===== config.mk =====
export PLATFORM = ihp-sg13g2
export DESIGN_NAME = score_display_scan
export DESIGN_NICKNAME = d
export VERILOG_FILES = /design/src/rtl/score_display_scan.sv
export SDC_FILE = /design/constraint.sdc
export NUM_CORES = 1
export LEC_CHECK = 0
export BUFFER_PORTS_ARGS = -buffer_cell sg13g2_buf_2
export CORE_MARGIN = 17
export CORE_UTILIZATION = 35
export DETAILED_ROUTE_END_ITERATION = 8
export PLACE_DENSITY = 0.59
export SYNTH_ARGS = -nofsm -noshare
export SYNTH_HDL_FRONTEND = slang
export SYNTH_SLANG_ARGS = --single-unit

===== constraint.sdc =====
create_clock -name game_clk -period 1.1 [get_ports game_clk]
set_input_delay 0.055 -clock game_clk [delete_from_list [all_inputs] [get_ports game_clk]]
set_output_delay 0.055 -clock game_clk [all_outputs]
set_load 0.05 [all_outputs]

===== src/rtl/score_display_scan.sv =====
// score_display_scan: four-digit multiplexed seven-segment driver.
// Latches the packed active-low segment word once per scan frame, scans the
// digits onto shared seg/an pins, and optionally blanks leading zeros.
// Build option: define SCORE_DISPLAY_BLINK_EN to blink the anodes while the
// game is in the END state; without it game_state is ignored.
//
// Timing contract: seg and an are registered and show the digit selected by
// idx (and the frame buffer contents) one cycle after idx/fbuf hold them.
// There are no handshakes. display_all is sampled only at the frame boundary.
// lz_blank_en and game_state act on the next edge.
module score_display_scan #(
    parameter int SCAN_DIV     = 1000,
    parameter int BLINK_FRAMES = 64
) (
    input  logic        game_clk,
    input  logic        rst,
    input  logic [1:0]  game_state,
    input  logic [27:0] display_all,
    input  logic        lz_blank_en,
    output logic [6:0]  seg,
    output logic [3:0]  an,
    output logic        dp
);

    localparam int              CW        = $clog2(SCAN_DIV);
    localparam logic [CW-1:0]   CNT_LAST  = CW'(SCAN_DIV - 1);
    localparam logic [6:0]      SEG_ZERO  = 7'b1000000;
    localparam logic [6:0]      SEG_BLANK = 7'b1111111;
    localparam logic [1:0]      ST_END    = 2'd2;

    logic [CW-1:0] r_cnt;
    logic [1:0]    r_idx;
    logic [27:0]   r_fbuf;
    logic [6:0]    r_seg;
    logic [3:0]    r_an;

    logic          w_cnt_last;
    logic          w_frame_end;
    logic [6:0]    w_dig0;
    logic [6:0]    w_dig1;
    logic [6:0]    w_dig2;
    logic [6:0]    w_dig3;
    logic          w_blank1;
    logic          w_blank2;
    logic          w_blank3;
    logic [6:0]    w_seg_next;
    logic [3:0]    w_an_scan;
    logic          w_blink_mask;

    assign w_cnt_last  = (r_cnt == CNT_LAST);
    assign w_frame_end = w_cnt_last && (r_idx == 2'd3);

    // Dwell counter and digit index: idx advances once per SCAN_DIV cycles.
    always_ff @(posedge game_clk or posedge rst) begin
        if (rst) begin
            r_cnt <= '0;
            r_idx <= 2'd0;
        end else if (w_cnt_last) begin
            r_cnt <= '0;
            r_idx <= r_idx + 2'd1;
        end else begin
            r_cnt <= r_cnt + CW'(1);
        end
    end

    // Frame buffer: capture the score word only at the frame boundary so a
    // frame never mixes digits from two different score values.
    always_ff @(posedge game_clk or posedge rst) begin
        if (rst) begin
            r_fbuf <= 28'hFFFFFFF;
        end else if (w_frame_end) begin
            r_fbuf <= display_all;
        end
    end

    assign w_dig0 = r_fbuf[6:0];
    assign w_dig1 = r_fbuf[13:7];
    assign w_dig2 = r_fbuf[20:14];
    assign w_dig3 = r_fbuf[27:21];

    // Leading-zero chain: a digit is blanked only if every digit to its left
    // is blanked too; digit 0 always shows so "0" still reads as zero.
    assign w_blank3 = lz_blank_en && (w_dig3 == SEG_ZERO);
    assign w_blank2 = w_blank3 && (w_dig2 == SEG_ZERO);
    assign w_blank1 = w_blank2 && (w_dig1 == SEG_ZERO);

    // Select the current digit's pattern, replacing it with blank if suppressed.
    always_comb begin
        w_seg_next = SEG_BLANK;
        case (r_idx)
            2'd0: w_seg_next = w_dig0;
            2'd1: w_seg_next = w_blank1 ? SEG_BLANK : w_dig1;
            2'd2: w_seg_next = w_blank2 ? SEG_BLANK : w_dig2;
            2'd3: w_seg_next = w_blank3 ? SEG_BLANK : w_dig3;
            default: w_seg_next = SEG_BLANK;
        endcase
    end

    // One-hot-low anode for the digit currently being scanned.
    always_comb begin
        w_an_scan        = 4'b1111;
        w_an_scan[r_idx] = 1'b0;
    end

`ifdef SCORE_DISPLAY_BLINK_EN
    localparam int            FW         = $clog2(BLINK_FRAMES + 1);
    localparam logic [FW-1:0] FRAME_LAST = FW'(BLINK_FRAMES - 1);

    logic [FW-1:0] r_frame_cnt;
    logic          r_blink_off;

    // Blink phase: count whole frames in END and flip the phase every
    // BLINK_FRAMES frames; leaving END restarts in the visible phase.
    always_ff @(posedge game_clk or posedge rst) begin
        if (rst) begin
            r_frame_cnt <= '0;
            r_blink_off <= 1'b0;
        end else if (game_state != ST_END) begin
            r_frame_cnt <= '0;
            r_blink_off <= 1'b0;
        end else if (w_frame_end) begin
            if (r_frame_cnt == FRAME_LAST) begin
                r_frame_cnt <= '0;
                r_blink_off <= ~r_blink_off;
            end else begin
                r_frame_cnt <= r_frame_cnt + FW'(1);
            end
        end
    end

    // Gate with the live state so the digits return on the very first edge
    // after END is left, not one cycle later when blink_off clears.
    assign w_blink_mask = r_blink_off && (game_state == ST_END);
`else
    logic w_unused_game_state;

    assign w_unused_game_state = ^game_state;
    assign w_blink_mask        = 1'b0;
`endif

    // Output registers: one cycle behind idx/fbuf, anodes masked during blink-off.
    always_ff @(posedge game_clk or posedge rst) begin
        if (rst) begin
            r_an  <= 4'b1111;
            r_seg <= SEG_BLANK;
        end else begin
            r_an  <= w_blink_mask ? 4'b1111 : w_an_scan;
            r_seg <= w_seg_next;
        end
    end

    assign seg = r_seg;
    assign an  = r_an;
    assign dp  = 1'b1;

endmodule

======== After elaboration in Yosys (flattened, before gate mapping) ========
Index checks and enable logic that the tools add are counted.
operators by class
  $add $sub $neg .......................... 2
  multiply operators ...................... 0
  divide/modulo/power cells ............... 0
  order comparisons ....................... 2
  equal/unequal tests ..................... 7
  shifts and indexed selects .............. 0
  multiplexer cells ....................... 7
  bitwise gates (word level) .............. 1
  reductions and logical operators ........ 6
operator list
  operator                 count
  $pmux W7 S4              1
  $eq A7 B7 Y1 const B     3
  $mux W7                  3
  $add A10 B1 Y10 const B  1
  $eq A10 B10 Y1 const B   1
  $mux W10                 1
  $logic_and A1 B1 Y1      5
  $eq A2 B2 Y1 const B     2
  $not A4 Y4               1
  $lt A2 B3 Y1 const B     1
  $add A2 B1 Y2 const B    1
  $demux W1 S2             1
  $eq A2 B1 Y1 const B     1
  $ge A2 B1 Y1 const B     1
  $logic_not A2 Y1         1
  $mux W1                  1
word-level totals
  register bits after elaboration ......... 51
  bits in latches ......................... 0
  memory bits (writable) .................. 0
  ROM bits ................................ 0
  input bits .............................. 33
  output and inout bits ................... 12
  logic and storage cells ................. 30
  memories kept ........................... 0

======== Longest topological paths before layout ========
Gate-level depths: netlist (run 1).
  depth in word-level cells ............... 6
  mapped depth ............................ 8
  gate-level depth less buffers ........... 5

======== Least setup slack after synthesis (run 1) ========
Ideal clock, no wire load.
  kind .................................... register -> register
  start point ............................. register r_cnt[0]
  end point ............................... register r_fbuf[0]
  setup time .............................. 126 ps
  arrival time ............................ 1061 ps
  data required time ...................... 974 ps
  path slack .............................. -87 ps
  cell stages (with the launch flop) ...... 7
  path buffers ............................ 2
  clock period less this slack ............ 1187 ps
  path through ............................ dfrbpq_1 -> nand3_1 -> nor4_2 -> nand2_2 -> buf_4 -> buf_8 -> o21ai_1
on the way
  word-level cells in the longest chain between the ends .. 2
ends and longest elaborated chain
  element                 line  RTL
  start, declared         31    logic [CW-1:0] r_cnt;
  start signal, assigned  62    r_cnt <= r_cnt + CW'(1);
  $eq A10 B10 Y1          50    assign w_cnt_last = (r_cnt == CNT_LAST);
  $logic_and A1 B1 Y1     51    assign w_frame_end = w_cnt_last && (r_idx == 2'd3);
  end signal, assigned    72    r_fbuf <= display_all;
  end, declared           33    logic [27:0] r_fbuf;
Every way passes these cells.
A chain may end at the register's enable or synchronous reset.

======== Final worst setup path (run 1) ========
  start point ............................. register r_cnt[4]
  end point ............................... register r_fbuf[23]
Same word-level chain as after synthesis.

==> results of run 1 <==
-- registers in the layout, indices dropped and copies added (netlist names) --
| register | flops |
|---|---|
| r_fbuf | 28 |
| r_cnt | 10 |
| seg | 7 |
| an | 4 |
| r_idx | 2 |
-- per-stage QoR --
stage	util, %	cells	setup TNS [ns]	hold WS [ns]	power (uW)
after floorplan	-	216	-1.05	0.136	2350
after global placement	41.9	282	0	0.197	2400
after detailed placement	41.9	282	-0.0162	0.197	2400
after CTS	47.7	325	0	0.0695	3180
after global routing	49.1	331	-0.847	0.0564	3260
final	49.1	331	0	0.0729	3160
-- cells by family (layout without fill, tap and decap cells) --
family | after synthesis | in the layout | share of synthesized area (%)
flip-flops | 51 | 51 | 62.0
multiplexers | 1 | 1 | 0.945
other | 1 | 1 | 0.180
buffers and inverters | 31 | 146 | 6.57
XOR/XNOR | 10 | 10 | 3.60
AND/OR/NAND/NOR | 74 | 74 | 15.8
AO/OA/AOI/OAI | 48 | 48 | 11.0
-- final timing paths --
kind                       depth (start not counted)       from  slack, ns         end
max in group asynchronous                          4        rst       0.66  r_fbuf[26]
min in group game_clk                              2  r_fbuf[6]       0.29   r_fbuf[6]
hold / removal                                     2        rst       0.07       an[2]
setup / recovery                                   7   r_cnt[4]      0.001  r_fbuf[23]
hold reg to reg                                    2  r_fbuf[6]       0.29   r_fbuf[6]
setup reg to reg                                   7   r_cnt[4]      0.001  r_fbuf[23]
-- per-layer routing --
layer / wire length [um] / vias to the layer above / track usage, % / share of wire, %
Metal5: 0 / - / 0 / 0
Metal4: 171 / 0 / 0 / 2.2
Metal3: 3490 / 43 / 9.14 / 45
Metal2: 4070 / 768 / 13.7 / 53
Metal1: - / 984 / - / -
-- power by group through the flow --
stage | Clock [uW] | Combinational [uW] | Sequential [uW]
4_1_cts | 755 | 132 | 2290
3_5_place_dp | 0 | 71.7 | 2320
3_3_place_gp | 0 | 71.7 | 2320
5_1_grt | 821 | 144 | 2290
6_report | 729 | 133 | 2300
2_1_floorplan | 0 | 22.0 | 2320
-- what timing repair did --
action                     4_1_cts  5_1_grt
hold endpoints to repair        28        0
pin swaps                        6       12
setup buffers                    1        8
hold buffers                    28        0
setup endpoints to repair        5       31
cloned                           0        0
gates resized for setup          3       15
-- worst register-to-register path, stage by stage (launching register included) --
cell and delay, ns:
dfrbpq_2 0.20, or2_1 0.12, nor4_2 0.20, nand2_2 0.12
buf_1 0.11, buf_8 0.09, buf_8 0.08, o21ai_1 0.07
-- cells in the final DEF, fill, tap and decap left out, types with 3 or more instances in the layout --
cell and count:
buf_2 47, dfrbpq_1 46, nand2_1 34, buf_1 29, o21ai_1 28, dlygate4sd3_1 28, inv_1 23, a21oi_1 15
buf_4 13, nor2_1 11, xor2_1 6, nand4_1 5, nor4_1 5, dfrbpq_2 5, nand3_1 4, xnor2_1 4
buf_8 4, a21oi_2 3
-- cell type report --
cell class,count,area (um^2)
Fill cell,633,5560
Sequential cell,51,2510
Multi-Input combinational cell,133,1300
Timing Repair Buffer,113,1290
Clock buffer,9,131
Inverter,19,105
Clock inverter,5,27.2
Tie cell,1,7.26
==> metrics, run 1 <==
Gate power share=4.2%; total congestion overflow=0; IO Port Bufs=41; Worst Tran Pin Value=0.234 ns; most used cell, CP=buf_8; cell at the slowest stage of the critical path=dfrbpq_2; max-fanout violation count=0; CTS clk-pin slew, worst paths=0.05 ns; unrepaired setup endpoints after global routing=true; Num CTS Buffers=9; Core Box Area=0.0109 mm^2; buffers and inverters on the worst path=3; routed vias/inst=5.42; largest net degree at the start of global routing=9; register area share after synthesis=62.0%; Area contributors post-synth=dfrbpq_1 (62%), nand2_1 (6.3%), o21ai_1 (6.3%); Post-synth top flop=dfrbpq_1; Critical Path AT=1.21 ns; post-route cell area=0.00537 mm^2; Slew Limit Headroom=90.7%; CTS tree=built; Hold Vio Cnt, Final=0; Synth Net Count=249; min-delay worst type=primary input to asynchronous set/reset pin; Clk pwr share=23.1%; Root Buffer=buf_4; Warnings, synthesis=1; mean post-synth cell area=18.7 um^2; Die Ht=141 um; Worst Path Required=1.21 ns; via count=1795; period utilization=99.9%; Max Slew Vio Count=0; residual DRC count=0; P per Cell Area=588 mW/mm^2; internal power=2700 uW; DP Wirelength=5480 um; most frequent cell after synthesis=dfrbpq_1; CP peak stage delay=0.20 ns; endpoint type of the worst setup path=register; crit path max fanout=8; number of top-level pins=45; maxcap violations=0; initial drt markers=116; antenna-violating nets left=0; Clock Latency Late Sink=0.24 ns; wire per inst=23.4 um; CTS max path bufs=2; unique cell type count in the Yosys netlist=27; all-layer global routing usage=5.58%; Reg power frac=72.7%; CTS sink count=51; Peak supply drop=0.00778 V; static leakage=0.387 uW; RePlAce Congestion=0.489; Psw=460 uW; share of cells above drive strength 1=24.2%; Die X=141 um; Synth Register Bits=51; P&R area growth vs syn=33.1%; TritonRoute pass-1 iters=4; nets=361; WL final=7740 um; n_taps=0; Synth top area share=62.0%; first-pass GRT wire length=12100 um; Post-Syn Area=0.00403 mm^2; vias in the first global route=1908; Period minus WS final=1.10 ns; Worst Skew=0.00371 ns; cell breakdown of the critical path=or2_1 -> nor4_2 -> nand2_2 -> buf_1 -> buf_8 -> buf_8 -> o21ai_1; row count=27; Initial Util=36.9%; CP startpoint kind=register; synth cell count leaders=dfrbpq_1 (51), nand2_1 (35), o21ai_1 (28); CP top delay family=simple AND/OR/NAND/NOR gates; Sw Share=14.6%; antenna violations before repair=0; Setup CP Type=register to register; Area after DPL=0.00458 mm^2; Yosys top cell by area=dfrbpq_1; Synth Instances=216; H-tree levels=3; dpl ws=-0.0120 ns; # setup viols final=0; status=complete, no violations; Worst Slack Setup Final=0.00147 ns; ant diodes=0; Max Clk Rate=0.910 GHz; die area=0.0200 mm^2
Power figures use the tool's default switching activity.
==> run 2: changes to the inputs <==
CELL_PAD_IN_SITES_DETAIL_PLACEMENT = 0   (was unset)
CELL_PAD_IN_SITES_GLOBAL_PLACEMENT = 1   (was unset)
CTS_BUF_LIST = sg13g2_buf_4   (was unset)
PLACE_DENSITY = 0.7   (was 0.59)
==> metrics, run 2 (synthesized netlist as in run 1, its figures left out) <==
vias in the first global route=1915; number of top-level pins=45; routed vias/inst=5.35; cell breakdown of the critical path=and4_1 -> nand4_1 -> buf_2 -> or2_2 -> a21oi_1 -> nor4_1; antenna violations before repair=0; Root Buffer=buf_4; RR Endpoint=seg[3]; total congestion overflow=0; antenna-violating nets left=0; row count=27; Slew Limit Headroom=90.8%; CTS tree=built; n_taps=0; crit path max fanout=6; min-delay worst type=primary input to asynchronous set/reset pin; FF-to-FF setup slack=0.007 ns; Worst Path Required=1.22 ns; residual DRC count=0; unrepaired setup endpoints after global routing=true; static leakage=0.385 uW; CP top delay family=simple AND/OR/NAND/NOR gates; CTS sink count=51; CTS clk-pin slew, worst paths=0.05 ns; RePlAce Congestion=0.485; via count=1783; P&R area growth vs syn=34.9%; nets=363; sum of negative setup slack=0 ns; Clock Latency Late Sink=0.24 ns; endpoint type of the worst setup path=register; Num CTS Buffers=9; Max Clk Rate=0.915 GHz; maxcap violations=0; Die Ht=141 um; max-fanout violation count=0; hold slack=0.0730 ns; Peak supply drop=0.00660 V; FF-to-FF Start=r_fbuf[24]; IO Port Bufs=41; CP startpoint kind=register; Period minus WS final=1.09 ns; share of cells above drive strength 1=25.8%; Reg with most FFs=r_fbuf; period utilization=99.4%; max reg flops=28; CP peak stage delay=0.19 ns; ant diodes=0; cell at the slowest stage of the critical path=dfrbpq_1; Core Box Area=0.0109 mm^2; Die X=141 um; TritonRoute pass-1 iters=4; leading cell types in the layout, fill and taps excluded=buf_2 (48), dfrbpq_1 (47), nand2_1 (30); fin util=49.8%; Worst Tran Pin Value=0.231 ns; fill count=620; first-pass GRT wire length=11400 um; WL final=7260 um; CTS max path bufs=2; Worst Skew=0.00501 ns; Initial Util=36.9%; initial drt markers=133; Max Slew Vio Count=0; most common cell after layout, fill and taps aside=buf_2; wire per inst=21.8 um; H-tree levels=3; # setup viols final=0; Hold Vio Cnt, Final=0; Critical Path AT=1.21 ns; die area=0.0200 mm^2; Setup CP Type=register to register; P per Cell Area=576 mW/mm^2; buffers and inverters on the worst path=1; DP Wirelength=5490 um; all-layer global routing usage=5.27%; Reg2Reg Depth=6; status=complete, no violations; largest net degree at the start of global routing=9
run 2: cell types whose count changed in the layout (fill, tap and decap cells not counted):
| cell | previous run | this run |
|---|---|---|
| buf_4 | 13 | 12 |
| buf_2 | 47 | 48 |
| buf_1 | 29 | 28 |
| nand2_1 | 34 | 30 |
| nand2_2 | 2 | 6 |
| dfrbpq_2 | 5 | 4 |
| buf_8 | 4 | 7 |
| dfrbpq_1 | 46 | 47 |
run 2: per-layer routing:
metal / global-route usage (%) / part of all wire, % / routed length, um / vias up
Metal1: - / - / - / 991
Metal2: 13.0 / 55 / 4010 / 767
Metal3: 8.57 / 43 / 3130 / 25
Metal4: 0 / 1.5 / 110 / 0
Metal5: 0 / 0 / 0 / -
run 2: repair_timing:
item	in CTS	in global routing
hold buffers	28	0
resized for setup	1	21
setup buffers	0	2
pin swaps	2	9
setup endpoints to repair	6	31
hold endpoints to repair	28	0
run 2: final cells by class:
class	instances	area [um^2]	area share [%]
flip-flops and latches	51	2510	46.1
inverters	19	105	1.94
repair buffers	115	1350	24.8
clock inverters	5	27.2	0.501
tie cells	1	7.26	0.133
clock buffers	9	131	2.40
multi-input cells	133	1310	24.1
run 2: through the flow:
| step | std cells | cell area (um^2) | power [uW] | setup WS (ns) |
|---|---|---|---|---|
| after detailed placement | 289 | 4660 | 2400 | -0.0192 |
| after global placement | 289 | 4660 | 2400 | 0.0247 |
| after global routing | 333 | 5440 | 3240 | -0.0631 |
| final | 333 | 5440 | 3130 | 0.00680 |
| after floorplan | 216 | 4050 | 2350 | -0.0476 |
| after CTS | 331 | 5270 | 3160 | 0.00682 |
run 2: worst max path at each step:
stage,slack [ns],cells after the start,end,from
after floorplan,-0.05,6,r_fbuf[0],r_cnt[0]
after global placement,0.02,6,seg[2],r_fbuf[24]
after detailed placement,-0.02,6,seg[2],r_fbuf[24]
after CTS,0.007,6,seg[2],r_fbuf[24]
after global routing,-0.06,6,r_fbuf[11],r_cnt[1]
final,0.007,6,seg[3],r_fbuf[24]
run 2: where the power goes:
group          total, uW  switching [uW]  internal [uW]
Sequential          2300               0           2300
Clock                700             385            315
Combinational        134            46.3           87.5
Total               3130             431           2700
==> run 3: changes to the inputs <==
CORE_MARGIN = unset   (was 17)
PLACE_DENSITY = 0.75   (was 0.7)
==> metrics, run 3 (synthesized netlist as in run 1, its figures left out) <==
Core Box Area=0.0113 mm^2; antenna violations before repair=0; vias in the first global route=1882; crit path max fanout=6; Worst Slack Setup Final=0.0110 ns; CP peak stage delay=0.19 ns; Worst Path Required=1.22 ns; P&R area growth vs syn=30.7%; FF-to-FF setup slack=0.01 ns; routed vias/inst=5.35; die area=0.0203 mm^2; WL final=7120 um; share of cells above drive strength 1=24.2%; CTS tree=built; period utilization=99.0%; CTS max path bufs=2; status=complete, no violations; RePlAce Congestion=0.497; crit path capture=seg[3]; Root Buffer=buf_4; number of top-level pins=45; nets=357; maxcap violations=0; via count=1751; min-delay worst type=primary input to asynchronous set/reset pin; Critical Path AT=1.21 ns; first-pass GRT wire length=11200 um; total congestion overflow=0; Peak supply drop=0.00499 V; Power, Total=3150 uW; Die Ht=142 um; CP startpoint kind=register; critical path depth=6; DP Wirelength=5400 um; # setup viols final=0; Slew Limit Headroom=90.8%; CTS sink count=51; cell at the slowest stage of the critical path=dfrbpq_1; row count=28; Max Clk Rate=0.918 GHz; n_taps=0; antenna-violating nets left=0; H-tree levels=3; Reg with most FFs=r_fbuf; endpoint type of the worst setup path=register; Initial Util=35.6%; ant diodes=0; Worst Tran Pin Value=0.231 ns; Setup CP Type=register to register; leading cell types in the layout, fill and taps excluded=buf_2 (48), dfrbpq_1 (46), nand2_1 (34), o21ai_1 (28), dlygate4sd3_1 (28); Max Slew Vio Count=0; static leakage=0.412 uW; FF-to-FF Start=r_fbuf[24]; P per Cell Area=597 mW/mm^2; Reg2Reg Depth=6; fill count=679; Hold Vio Cnt, Final=0; TritonRoute pass-1 iters=4; CTS clk-pin slew, worst paths=0.05 ns; Num CTS Buffers=9; largest net degree at the start of global routing=9; wire per inst=21.8 um; max reg flops=28; max-fanout violation count=0; Clock Latency Late Sink=0.24 ns; Die X=142 um; most common cell after layout, fill and taps aside=buf_2; buffers and inverters on the worst path=1; Critical Path Start=r_fbuf[24]; Period minus WS final=1.09 ns; all-layer global routing usage=5.07%; Placed Instances=279; Layout Cells excl Fill=327; RR Endpoint=seg[3]; residual DRC count=0; unrepaired setup endpoints after global routing=true; cell breakdown of the critical path=and4_1 -> nand4_1 -> buf_2 -> or2_2 -> a21oi_1 -> nor4_1; dpl ws=0.00316 ns; IO Port Bufs=41; Worst Skew=0.00637 ns; initial drt markers=65; CP top delay family=simple AND/OR/NAND/NOR gates
run 3: cell types whose count changed in the layout (fill, tap and decap cells not counted), sizes merged:
cell / previous run / this run
buf: 96 / 90
run 3: power breakdown:
part	total, uW	switching [uW]	internal, uW
sequential	2300	0	2300
clock	714	399	315
combinational	135	46.4	88.4
total	3150	445	2700
run 3: final cells by class:
class	instances	area, um^2	share of cell area (%)
flip-flops and latches	51	2510	47.6
multi-input cells	133	1300	24.7
repair buffers	109	1190	22.6
clock buffers	9	131	2.48
inverters	19	105	2.00
clock inverters	5	27.2	0.517
tie cells	1	7.26	0.138
run 3: worst register-to-register path: stages (launching register included):
cell,delay [ns]
dfrbpq_1,0.19
and4_1,0.16
nand4_1,0.14
buf_2,0.14
or2_2,0.17
a21oi_1,0.10
nor4_1,0.06
run 3: how the worst min path moves through the flow:
stage	start	end	depth (start not counted)
final	rst	an[0]	2
after global routing	rst	an[0]	2
after CTS	rst	an[0]	2
after detailed placement	display_all[13]	r_fbuf[13]	2
after global placement	display_all[20]	r_fbuf[20]	2
after floorplan	display_all[0]	r_fbuf[0]	1
run 3: repair_timing:
action	CTS	global route
resized for setup	1	10
hold buffers	28	0
setup buffers	0	6
pin swaps	1	11
endpoints found under the hold margin	28	0
endpoints found under the setup margin	3	35
run 3: layer usage:
metal   wire, um  GRT usage, %  vias up
Metal1         -             -      979
Metal2      3820          12.5      756
Metal3      3160          7.98       16
Metal4       148         0.277        0
Metal5         0             0        -
run 3: through the flow:
stage               cell area, um^2  setup TNS, ns  hold slack, ns  util, %
floorplan                      4050          -1.05           0.136        -
global placement               4550              0           0.195     40.2
detailed placement             4550              0           0.197     40.2
CTS                            5170              0          0.0648     45.6
global route                   5270         -0.567          0.0554     46.5
finish                         5270              0          0.0752     46.5
